File: src/rtl/apb_pkg.sv
// Shared APB widths, completer state encoding and address decode helpers.
package apb_pkg;

  localparam int APB_ADDR_W = 32;
  localparam int APB_DATA_W = 32;

  typedef enum logic {
    IDLE   = 1'b0,
    ACCESS = 1'b1
  } apb_slv_state_e;

  // Request captured in the setup phase and held for the whole access phase.
  typedef struct packed {
    logic [APB_ADDR_W-1:0] addr;
    logic                  write;
    logic [APB_DATA_W-1:0] wdata;
    logic                  err;
  } apb_req_t;

  // Word index of a byte address; the caller truncates to its index width.
  function automatic int unsigned addr_idx(input logic [APB_ADDR_W-1:0] addr,
                                           input int unsigned           num_regs);
    return int'(addr >> 2) & (num_regs - 1);
  endfunction

  // Out of range, unaligned, or a write aimed at a read-only register.
  function automatic logic decode_err(input logic [APB_ADDR_W-1:0] addr,
                                      input logic                  write,
                                      input logic                  ro,
                                      input int unsigned           num_regs);
    logic [APB_ADDR_W-1:0] limit;
    limit = APB_ADDR_W'(num_regs) << 2;
    return (addr >= limit) || (addr[1:0] != 2'b00) || (write && ro);
  endfunction

endpackage

File: src/rtl/apb_slave_regbank.sv
// Register storage with one write port, an indexed read mux and RO mirroring.
module apb_slave_regbank
  import apb_pkg::*;
#(
  parameter int unsigned          NUM_REGS = 16,
  parameter logic [NUM_REGS-1:0]  RO_MASK  = '0,
  parameter int                   IDX_W    = $clog2(NUM_REGS)
) (
  input  logic                           pclk,
  input  logic                           preset_n,
  input  logic                           we,
  input  logic [IDX_W-1:0]               idx,
  input  logic [APB_DATA_W-1:0]          wdata,
  input  logic [NUM_REGS*APB_DATA_W-1:0] hw_status,
  output logic [APB_DATA_W-1:0]          rdata,
  output logic [NUM_REGS*APB_DATA_W-1:0] reg_q
);

  // Writable slots never look at their hw_status slice.
  logic unused_hw;
  assign unused_hw = ^hw_status;

  for (genvar i = 0; i < NUM_REGS; i++) begin : g_reg
    if (RO_MASK[i]) begin : g_ro
      assign reg_q[i*APB_DATA_W +: APB_DATA_W] = hw_status[i*APB_DATA_W +: APB_DATA_W];
    end else begin : g_rw
      logic [APB_DATA_W-1:0] q;
      // Storage word: cleared by reset, loaded on a committed write to this index.
      always_ff @(posedge pclk or negedge preset_n) begin
        if (!preset_n)                  q <= '0;
        else if (we && idx == IDX_W'(i)) q <= wdata;
      end
      assign reg_q[i*APB_DATA_W +: APB_DATA_W] = q;
    end
  end

  assign rdata = reg_q[int'(idx)*APB_DATA_W +: APB_DATA_W];

endmodule

File: src/rtl/apb_slave_regfile.sv
// APB4 completer: setup/access FSM, wait states, error and protocol checks.
module apb_slave_regfile
  import apb_pkg::*;
#(
  parameter int unsigned         NUM_REGS    = 16,
  parameter int unsigned         WAIT_CYCLES = 0,
  parameter logic [NUM_REGS-1:0] RO_MASK     = '0
) (
  input  logic                           pclk,
  input  logic                           preset_n,
  input  logic [APB_ADDR_W-1:0]          paddr,
  input  logic                           psel,
  input  logic                           penable,
  input  logic                           pwrite,
  input  logic [APB_DATA_W-1:0]          pwdata,
  output logic [APB_DATA_W-1:0]          prdata,
  output logic                           pready,
  output logic                           pslverr,
  input  logic [NUM_REGS*APB_DATA_W-1:0] hw_status,
  output logic [NUM_REGS*APB_DATA_W-1:0] reg_q,
  output logic                           prot_err
);

  localparam int IDX_W = $clog2(NUM_REGS);

  apb_slv_state_e        state, state_nxt;
  apb_req_t              lat;
  logic [3:0]            wait_cnt;
  logic [IDX_W-1:0]      idx_in, lat_idx;
  logic                  err_in, setup, complete, we, violation;
  logic [APB_DATA_W-1:0] rdata;

  assign idx_in   = IDX_W'(addr_idx(paddr, NUM_REGS));
  assign lat_idx  = IDX_W'(addr_idx(lat.addr, NUM_REGS));
  assign err_in   = decode_err(paddr, pwrite, RO_MASK[idx_in], NUM_REGS);
  assign setup    = (state == IDLE) && psel && !penable;
  assign pready   = (state == ACCESS) && (wait_cnt == '0);
  assign complete = pready && psel && penable;
  assign we       = complete && lat.write && !lat.err;
  assign pslverr  = pready && lat.err;
  assign prdata   = (pready && !lat.write && !lat.err) ? rdata : '0;

  // Protocol checks: access without setup, deselect mid-access, unstable request.
  always_comb begin
    violation = 1'b0;
    if (state == IDLE) violation = psel && penable;
    else if (!psel)    violation = 1'b1;
    else               violation = (paddr != lat.addr) || (pwrite != lat.write) ||
                                   (pwdata != lat.wdata);
  end

  // Next state: enter ACCESS on a setup phase, leave on completion or abort.
  always_comb begin
    state_nxt = state;
    case (state)
      IDLE:    if (setup) state_nxt = ACCESS;
      ACCESS:  if (!psel || complete) state_nxt = IDLE;
      default: state_nxt = IDLE;
    endcase
  end

  // State register.
  always_ff @(posedge pclk or negedge preset_n) begin
    if (!preset_n) state <= IDLE;
    else           state <= state_nxt;
  end

  // Capture the request at setup; count wait states down during ACCESS.
  always_ff @(posedge pclk or negedge preset_n) begin
    if (!preset_n) begin
      lat      <= '0;
      wait_cnt <= '0;
    end else if (setup) begin
      lat      <= '{addr: paddr, write: pwrite, wdata: pwdata, err: err_in};
      wait_cnt <= 4'(WAIT_CYCLES);
    end else if (state == ACCESS && wait_cnt != '0) begin
      wait_cnt <= wait_cnt - 4'd1;
    end
  end

  // One-cycle violation pulse, registered so it is glitch-free.
  always_ff @(posedge pclk or negedge preset_n) begin
    if (!preset_n) prot_err <= 1'b0;
    else           prot_err <= violation;
  end

  apb_slave_regbank #(
    .NUM_REGS (NUM_REGS),
    .RO_MASK  (RO_MASK)
  ) u_bank (
    .pclk      (pclk),
    .preset_n  (preset_n),
    .we        (we),
    .idx       (lat_idx),
    .wdata     (lat.wdata),
    .hw_status (hw_status),
    .rdata     (rdata),
    .reg_q     (reg_q)
  );

endmodule

File: config.mk
export PLATFORM = ihp-sg13g2
export DESIGN_NAME = apb_slave_regfile
export DESIGN_NICKNAME = d
export VERILOG_FILES = /design/src/rtl/apb_pkg.sv /design/src/rtl/apb_slave_regbank.sv /design/src/rtl/apb_slave_regfile.sv
export SDC_FILE = /design/constraint.sdc
export NUM_CORES = 1
export LEC_CHECK = 0
export ABC_AREA = 1
export BUFFER_PORTS_ARGS = -buffer_cell sg13g2_buf_2
export CORE_MARGIN = 20
export CORE_UTILIZATION = 30
export CTS_CLUSTER_SIZE = 6
export DETAILED_ROUTE_END_ITERATION = 10
export PLACE_DENSITY_LB_ADDON = 0.3
export SYNTH_ARGS = -nofsm -noshare
export SYNTH_HDL_FRONTEND = slang
export SYNTH_SLANG_ARGS = --single-unit
export TNS_END_PERCENT = 10
File: constraint.sdc
create_clock -name pclk -period 1.5 [get_ports pclk]
set_input_delay 0.3 -clock pclk [delete_from_list [all_inputs] [get_ports pclk]]
set_output_delay 0.3 -clock pclk [all_outputs]
set_load 0.05 [all_outputs]
# ---- After elaboration in Yosys (flattened, before gate mapping)
# Memory sizes are Yosys's and may differ from the RTL's.
# Index checks and enable logic that the tools add are counted.
# Widths: inputs -> output; s select.
dict set report word_totals {
  reg_bits 584
  mem_bits_ro 16
  in_bits 581
  output_inout_bits 547
  wordCells 99
  memories 1
}
dict set report classes {
  add_sub_neg 1
  order_cmp 2
  n_eq_ne 18
  n_shift 1
  n_mux 9
  bitwise 1
  n_reduce_logical 43
}
# name depth word_bits rd rd_clocked_by_memory_dff wr line_no
set mem_list {}
lappend mem_list {{(no name shown)} 16 1 1 0 0 apb_slave_regfile.sv:35} ;# assign err_in = decode_err(paddr, pwrite, RO_MASK[idx_in], NUM_REGS);
# operator n
set ops {}
lappend ops {{$shiftx 512x10->32} 1}
lappend ops {{$ne 32x32->1} 2}
lappend ops {{$eq 4x4->1 const B} 8}
lappend ops {{$ge 32x7->1 const B} 1}
lappend ops {{$mux 32} 1}
lappend ops {{$logic_and 1x1->1} 29}
lappend ops {{$eq 4x3->1 const B} 4}
lappend ops {{$eq 4x2->1 const B} 2}
lappend ops {{$logic_not 4->1} 2}
lappend ops {{$mux 4} 2}
lappend ops {{$logic_or 1x1->1} 5}
lappend ops {{$lt 4x5->1 const B} 1}
lappend ops {{$mux 1} 5}
lappend ops {{$eq 4x1->1 const B} 1}
lappend ops {{$logic_not 1->1} 4}
lappend ops {{$reduce_bool 2->1} 2}
lappend ops {{$reduce_bool 4->1} 1}
lappend ops {{$sub 4x1->4 const B} 1}
lappend ops {{$pmux 1 s2} 1}
lappend ops {{$ne 1x1->1} 1}
lappend ops {{$not 1->1} 1}

# ---- Depth between registers and ports, before layout
dict set report logic_depth {
  word_depth 7
  ltp_mapped 11
  ltp_nobuf 10
}

# ---- Hierarchy
# A second synthesis with hierarchy kept.
dict set report hier_totals {
  cells_unflattened 3459
  hier_area_um2 53965.5
}
# module n_inst cells_per_inst area_each_um2 seq_area_each_um2
set by_module_without_submodules {}
lappend by_module_without_submodules {apb_slave_regbank 1 2971 46472.2 25082.3}
lappend by_module_without_submodules {apb_slave_regfile 1 488 7493.2 3527.2}

# ---- Worst setup path after synthesis
# No wires, ideal clock.
dict set report synth_timing {
  path_kind {flip-flop to output port}
  start {reg wait_cnt[1]}
  end {out prdata[10]}
  arrival_time_ps 1338
  t_required_ps 1200
  setup_slack_ps -138
  stages_incl_launch_ff 8
  path_buffers 2
  path_cell_list {dfrbpq_1 > nor3_2 > nand3_1 > inv_1 > nand3_1 > buf_1 > buf_1 > a21oi_1}
}
dict set report synth_between {
  elab_chain_len 5
}
# item line_no
set synth_lines {}
lappend synth_lines {{start: declaration} apb_slave_regfile.sv:28} ;# logic [3:0] wait_cnt;
lappend synth_lines {{start signal: assignment} apb_slave_regfile.sv:75} ;# wait_cnt <= 4'(WAIT_CYCLES);
lappend synth_lines {{start signal: assignment} apb_slave_regfile.sv:77} ;# wait_cnt <= wait_cnt - 4'd1;
lappend synth_lines {{$logic_not 4->1} apb_slave_regfile.sv:37} ;# assign pready = (state == ACCESS) && (wait_cnt == '0);
lappend synth_lines {{$logic_and 1x1->1} apb_slave_regfile.sv:37}
lappend synth_lines {{via pready} apb_slave_regfile.sv:17} ;# output logic pready,
lappend synth_lines {{$logic_and 1x1->1 (2 in series)} apb_slave_regfile.sv:41} ;# assign prdata = (pready && !lat.write && !lat.err) ? rdata : '0;
lappend synth_lines {{$mux 32} apb_slave_regfile.sv:41}
lappend synth_lines {{end: declaration} apb_slave_regfile.sv:16} ;# output logic [APB_DATA_W-1:0] prdata,
# The timed path passes the listed nets, and every way through them passes these cells.

# ---- Worst setup path in the final report
dict set report layout_timing {
  start {reg lat[37] (netlist name)}
  end {out prdata[2]}
}
dict set report layout_between {
  elab_chain_len 2
}
# item line_no
set layout_lines {}
lappend layout_lines {{start: declaration} apb_slave_regfile.sv:27} ;# apb_req_t lat;
lappend layout_lines {{start signal: assignment} apb_slave_regfile.sv:74} ;# lat <= '{addr: paddr, write: pwrite, wdata: pwdata, err: err_in};
lappend layout_lines {{$shiftx 512x10->32} apb_slave_regbank.sv:37} ;# assign rdata = reg_q[int'(idx)*APB_DATA_W +: APB_DATA_W];
lappend layout_lines {{$mux 32} apb_slave_regfile.sv:41}
# Every way passes these cells.

==> metrics.txt <==
# TYPE chip_impl_metric gauge
chip_impl_metric{name="globalRoute.totalOverflow",unit=""} 0
chip_impl_metric{name="layout-drive-gt1-share",unit=""} 0.407
chip_impl_metric{name="num_tap_cells",unit=""} 0
chip_impl_metric{name="numClockSinks",unit=""} 584
chip_impl_metric{name="mappedNetlistArea",unit="um2"} 57300
chip_impl_metric{name="hold_ws",unit="ns"} 0.118
chip_impl_info{name="critPathTopFamily",value="buffers and inverters"} 1
chip_impl_metric{name="critical_path_required",unit="ns"} 1.20
chip_impl_info{name="synth.most_common_cell",value="sg13g2_nand2_1"} 1
chip_impl_metric{name="yosysWarnings",unit=""} 1
chip_impl_info{name="violations",value="fanout limit, setup timing"} 1
chip_impl_metric{name="antennaDiodeCount",unit=""} 0
chip_impl_info{name="root_buffer",value="sg13g2_buf_16"} 1
chip_impl_info{name="yosys-top-cells-area",value="sg13g2_dfrbpq_1 (50%), sg13g2_nand4_1 (9.7%), sg13g2_nand2_1 (9.6%), sg13g2_nand2_2 (9.2%), sg13g2_a22oi_1 (6.1%)"} 1
chip_impl_metric{name="synthDominantCellAreaShare",unit=""} 0.499
chip_impl_metric{name="largest_net_degree_at_the_start_of_global_routing",unit=""} 17
chip_impl_metric{name="timing.critical_path.slowest_cell_delay",unit="ns"} 0.22
chip_impl_metric{name="initial_utilization",unit=""} 0.304
chip_impl_metric{name="max-vdd-ir-drop",unit="V"} 0.0479
chip_impl_metric{name="wl_metal3",unit="mm"} 112
chip_impl_metric{name="max_fanout_violation_count",unit=""} 1
chip_impl_metric{name="antenna_violating_nets_post_route",unit=""} 0
chip_impl_metric{name="core-area",unit="um2"} 188000
chip_impl_metric{name="drt_drc_violations_left",unit=""} 0
chip_impl_metric{name="regToRegSetupSlack",unit="ns"} -0.18
chip_impl_metric{name="p_leak",unit="uW"} 7.54
chip_impl_info{name="holdCritStartpoint",value="psel"} 1
chip_impl_metric{name="num_io_pins",unit=""} 1128
chip_impl_metric{name="final.period_utilization",unit=""} 1.35
chip_impl_metric{name="cp_num_cells",unit=""} 10
chip_impl_metric{name="timing.final.setup_violations",unit=""} 534
chip_impl_info{name="timing.critical_path.cells",value="buf_2 > nor2b_2 > buf_16 > buf_4 > a22oi_1 > nand2_2 > a22oi_1 > buf_4 > a21oi_2 > buf_16"} 1
chip_impl_metric{name="final_max_slew_viol_count",unit=""} 0
chip_impl_metric{name="initial_antenna_violation_count",unit=""} 3
chip_impl_metric{name="cts-buffers-inserted",unit=""} 115
chip_impl_info{name="crit_path_kind",value="flip-flop to output port"} 1
chip_impl_metric{name="clk_pin_slew",unit="ns"} 0.02
chip_impl_metric{name="routabilityCongestion",unit=""} 0.625
chip_impl_metric{name="top_achievable_clock_speed",unit="MHz"} 493
chip_impl_metric{name="synthesized_netlist_cell_count",unit=""} 3413
chip_impl_metric{name="area_of_the_die",unit="um2"} 228000
chip_impl_info{name="status",value="finished with violations"} 1
chip_impl_metric{name="path_max_fanout",unit=""} 8
chip_impl_metric{name="timing.critical_path.arrival",unit="ns"} 1.73
chip_impl_metric{name="finalHoldViolations",unit=""} 0
chip_impl_metric{name="r2r_cells",unit=""} 13
chip_impl_metric{name="drt-initial-drc-count",unit=""} 1888
chip_impl_info{name="timing.rr.start",value="wait_cnt[2]"} 1
chip_impl_metric{name="wl_metal2",unit="mm"} 88.3
chip_impl_info{name="min-delay-path-class",value="input pin to flip-flop"} 1
chip_impl_metric{name="min_period",unit="ns"} 2.03
chip_impl_metric{name="place.detailed.hpwl",unit="mm"} 169
chip_impl_metric{name="postCtsHoldBufs",unit=""} 0
chip_impl_metric{name="design_power_total",unit="uW"} 49300
chip_impl_metric{name="drt_pass1_iterations",unit=""} 4
chip_impl_info{name="tritoncts_clock_tree",value="done"} 1
chip_impl_metric{name="avgSynthCellArea",unit="um2"} 16.8
chip_impl_metric{name="drv_cap",unit=""} 0
chip_impl_info{name="worst_setup_path_startpoint",value="lat[37]"} 1
chip_impl_metric{name="slew-limit-headroom",unit=""} 0.870
chip_impl_info{name="timing.critical_path.to_type",value="output port"} 1
chip_impl_metric{name="synth_seq_cells",unit=""} 584
chip_impl_metric{name="p_per_area",unit="nW/um2"} 628
chip_impl_info{name="synth_area_leader_cell",value="sg13g2_dfrbpq_1"} 1
chip_impl_metric{name="cts_max_path_buffers",unit=""} 3
chip_impl_metric{name="finish.net_count",unit=""} 5295
chip_impl_metric{name="finalClockSkew",unit="ns"} 0.0126
chip_impl_metric{name="detail_route.vias_per_cell",unit=""} 6.56
chip_impl_metric{name="seq_area_frac_synth",unit=""} 0.499
chip_impl_metric{name="slew_at_the_pin_closest_to_its_max_slew_limit",unit="ns"} 0.326
chip_impl_metric{name="grt_first_pass_wirelength",unit="mm"} 286
chip_impl_metric{name="worstPathBufferInverterCount",unit=""} 5
chip_impl_metric{name="netlist-cell-type-count",unit=""} 25
chip_impl_info{name="start_kind",value="flip-flop"} 1
chip_impl_metric{name="vias",unit=""} 31000
chip_impl_metric{name="grt_util_all_layers",unit=""} 0.114
chip_impl_metric{name="route.final.wire_length",unit="mm"} 208
chip_impl_metric{name="first_global_vias",unit=""} 31600
chip_impl_metric{name="syn_to_final_growth",unit="%"} 37.0
chip_impl_info{name="rsz_0062_raised_after_global_routing",value="yes"} 1
chip_impl_metric{name="final_critical_path_setup_slack",unit="ns"} -0.530
chip_impl_metric{name="die-height",unit="um"} 477
chip_impl_metric{name="port_buffers",unit=""} 615
chip_impl_info{name="most_used_flip_flop_cell_after_synthesis",value="sg13g2_dfrbpq_1"} 1
chip_impl_metric{name="worstSkewPairLatency",unit="ns"} 0.37
chip_impl_info{name="yosys-top-cells-count",value="sg13g2_nand2_1 (759), sg13g2_dfrbpq_1 (584), sg13g2_nand4_1 (513)"} 1
chip_impl_metric{name="route.detailed.wl_per_inst",unit="um"} 44.0
chip_impl_metric{name="filler_cells",unit=""} 11400
chip_impl_metric{name="htree_levels",unit=""} 4
chip_impl_metric{name="floorplan.die.width",unit="um"} 477
chip_impl_metric{name="placementRows",unit=""} 114
chip_impl_metric{name="metal4_length",unit="mm"} 6.87
chip_impl_metric{name="hold-path-cell-count",unit=""} 3
chip_impl_info{name="critical_path.slowest_cell",value="sg13g2_dfrbpq_2"} 1
chip_impl_metric{name="syn_nets",unit=""} 3994
[worst min-delay path: stages]
cell	delay, ns
sg13g2_buf_2	0.07
sg13g2_inv_1	0.05
sg13g2_a21oi_1	0.03
[cell families after synthesis]
family / after synthesis / share of synthesized area
buffers and inverters: 464 / 0.104
muxes: 25 / 0.00792
and+or+nand+nor: 1900 / 0.306
AOI/OAI and AO/OA: 413 / 0.0754
DFF: 584 / 0.499
xor gates and xnor gates: 27 / 0.00684
[per-stage QoR]
| step | instances | cell area, um2 | utilization | TNS [ns] | worst slack (ns) |
|---|---|---|---|---|---|
| 2_1_floorplan | 3413 | 57500 | - | -0.390 | -0.0130 |
| 3_3_place_gp | 4536 | 68800 | 0.365 | -53.61 | -0.367 |
| 3_5_place_dp | 4542 | 68800 | 0.366 | -66.41 | -0.400 |
| 4_1_cts | 4712 | 76700 | 0.408 | -90.99 | -0.646 |
| 5_1_grt | 4727 | 78500 | 0.417 | -152.23 | -0.739 |
| 6_report | 4727 | 78500 | 0.417 | -63.49 | -0.530 |
[per-layer routing]
| metal | part of all wire | vias up | GRT usage |
|---|---|---|---|
| Metal3 | 0.54 | 989 | 0.223 |
| Metal5 | 0.0059 | - | 0.00185 |
| Metal4 | 0.033 | 41 | 0.00149 |
| Metal1 | - | 15000 | - |
| Metal2 | 0.42 | 15000 | 0.231 |
[state kept, by name (all words and copies together), names as in the netlist]
name and flops:
prot_err 1, wait_cnt 4, state 1, u_bank.g.g_rw.q 512
lat 66
[final cells by class]
class / instances / area (um2) / share of cell area
inverters: 69 / 383 / 0.00487
clock buffers: 129 / 5850 / 0.0745
flip-flops and latches: 584 / 28600 / 0.364
clock inverters: 1 / 10.9 / 0.000139
multi-input cells: 2365 / 23400 / 0.297
repair buffers: 1579 / 20300 / 0.259
[final timing paths]
kind,endpoint
worst min-delay path,state
max in group asynchronous,u_bank.g_reg[2].g_rw.q[25]
worst max-delay path,prdata[2]
worst min register to register,wait_cnt[3]
worst max register to register,u_bank.g_reg[9].g_rw.q[20]
min in group asynchronous,u_bank.g_reg[4].g_rw.q[31]
[layout by cell type (no fill, tap or decap), types with 5 or more instances in the layout]
master           Yosys  layout
sg13g2_a21oi_1      49      17
sg13g2_a21oi_2       0      32
sg13g2_a22oi_1     322     322
sg13g2_buf_1       144     441
sg13g2_buf_16       37     210
sg13g2_buf_2       127     722
sg13g2_buf_4        35     112
sg13g2_buf_8        52     223
sg13g2_dfrbpq_1    584     580
sg13g2_inv_1        69      67
sg13g2_mux2_1       25      25
sg13g2_nand2_1     759     631
sg13g2_nand2_2     484     612
sg13g2_nand2b_1      5       5
sg13g2_nand3_1      24      24
sg13g2_nand4_1     513     513
sg13g2_nor2_1       94      92
sg13g2_nor2b_1      10       8
sg13g2_nor4_1        7       7
sg13g2_o21ai_1      42      42
sg13g2_xnor2_1      20      20
sg13g2_xor2_1        7       7
[repair_timing]
action	in CTS	in global routing
endpoints found under the setup margin	542	547
setup buffers	44	25
pin swaps	59	82
gates resized for setup	221	244
[power by group]
part | total (uW) | internal, uW | switching (uW)
sequential | 22700 | 22100 | 545
clock | 18200 | 12400 | 5710
combinational | 8520 | 3370 | 5140
(Power assumes the default switching activity.)
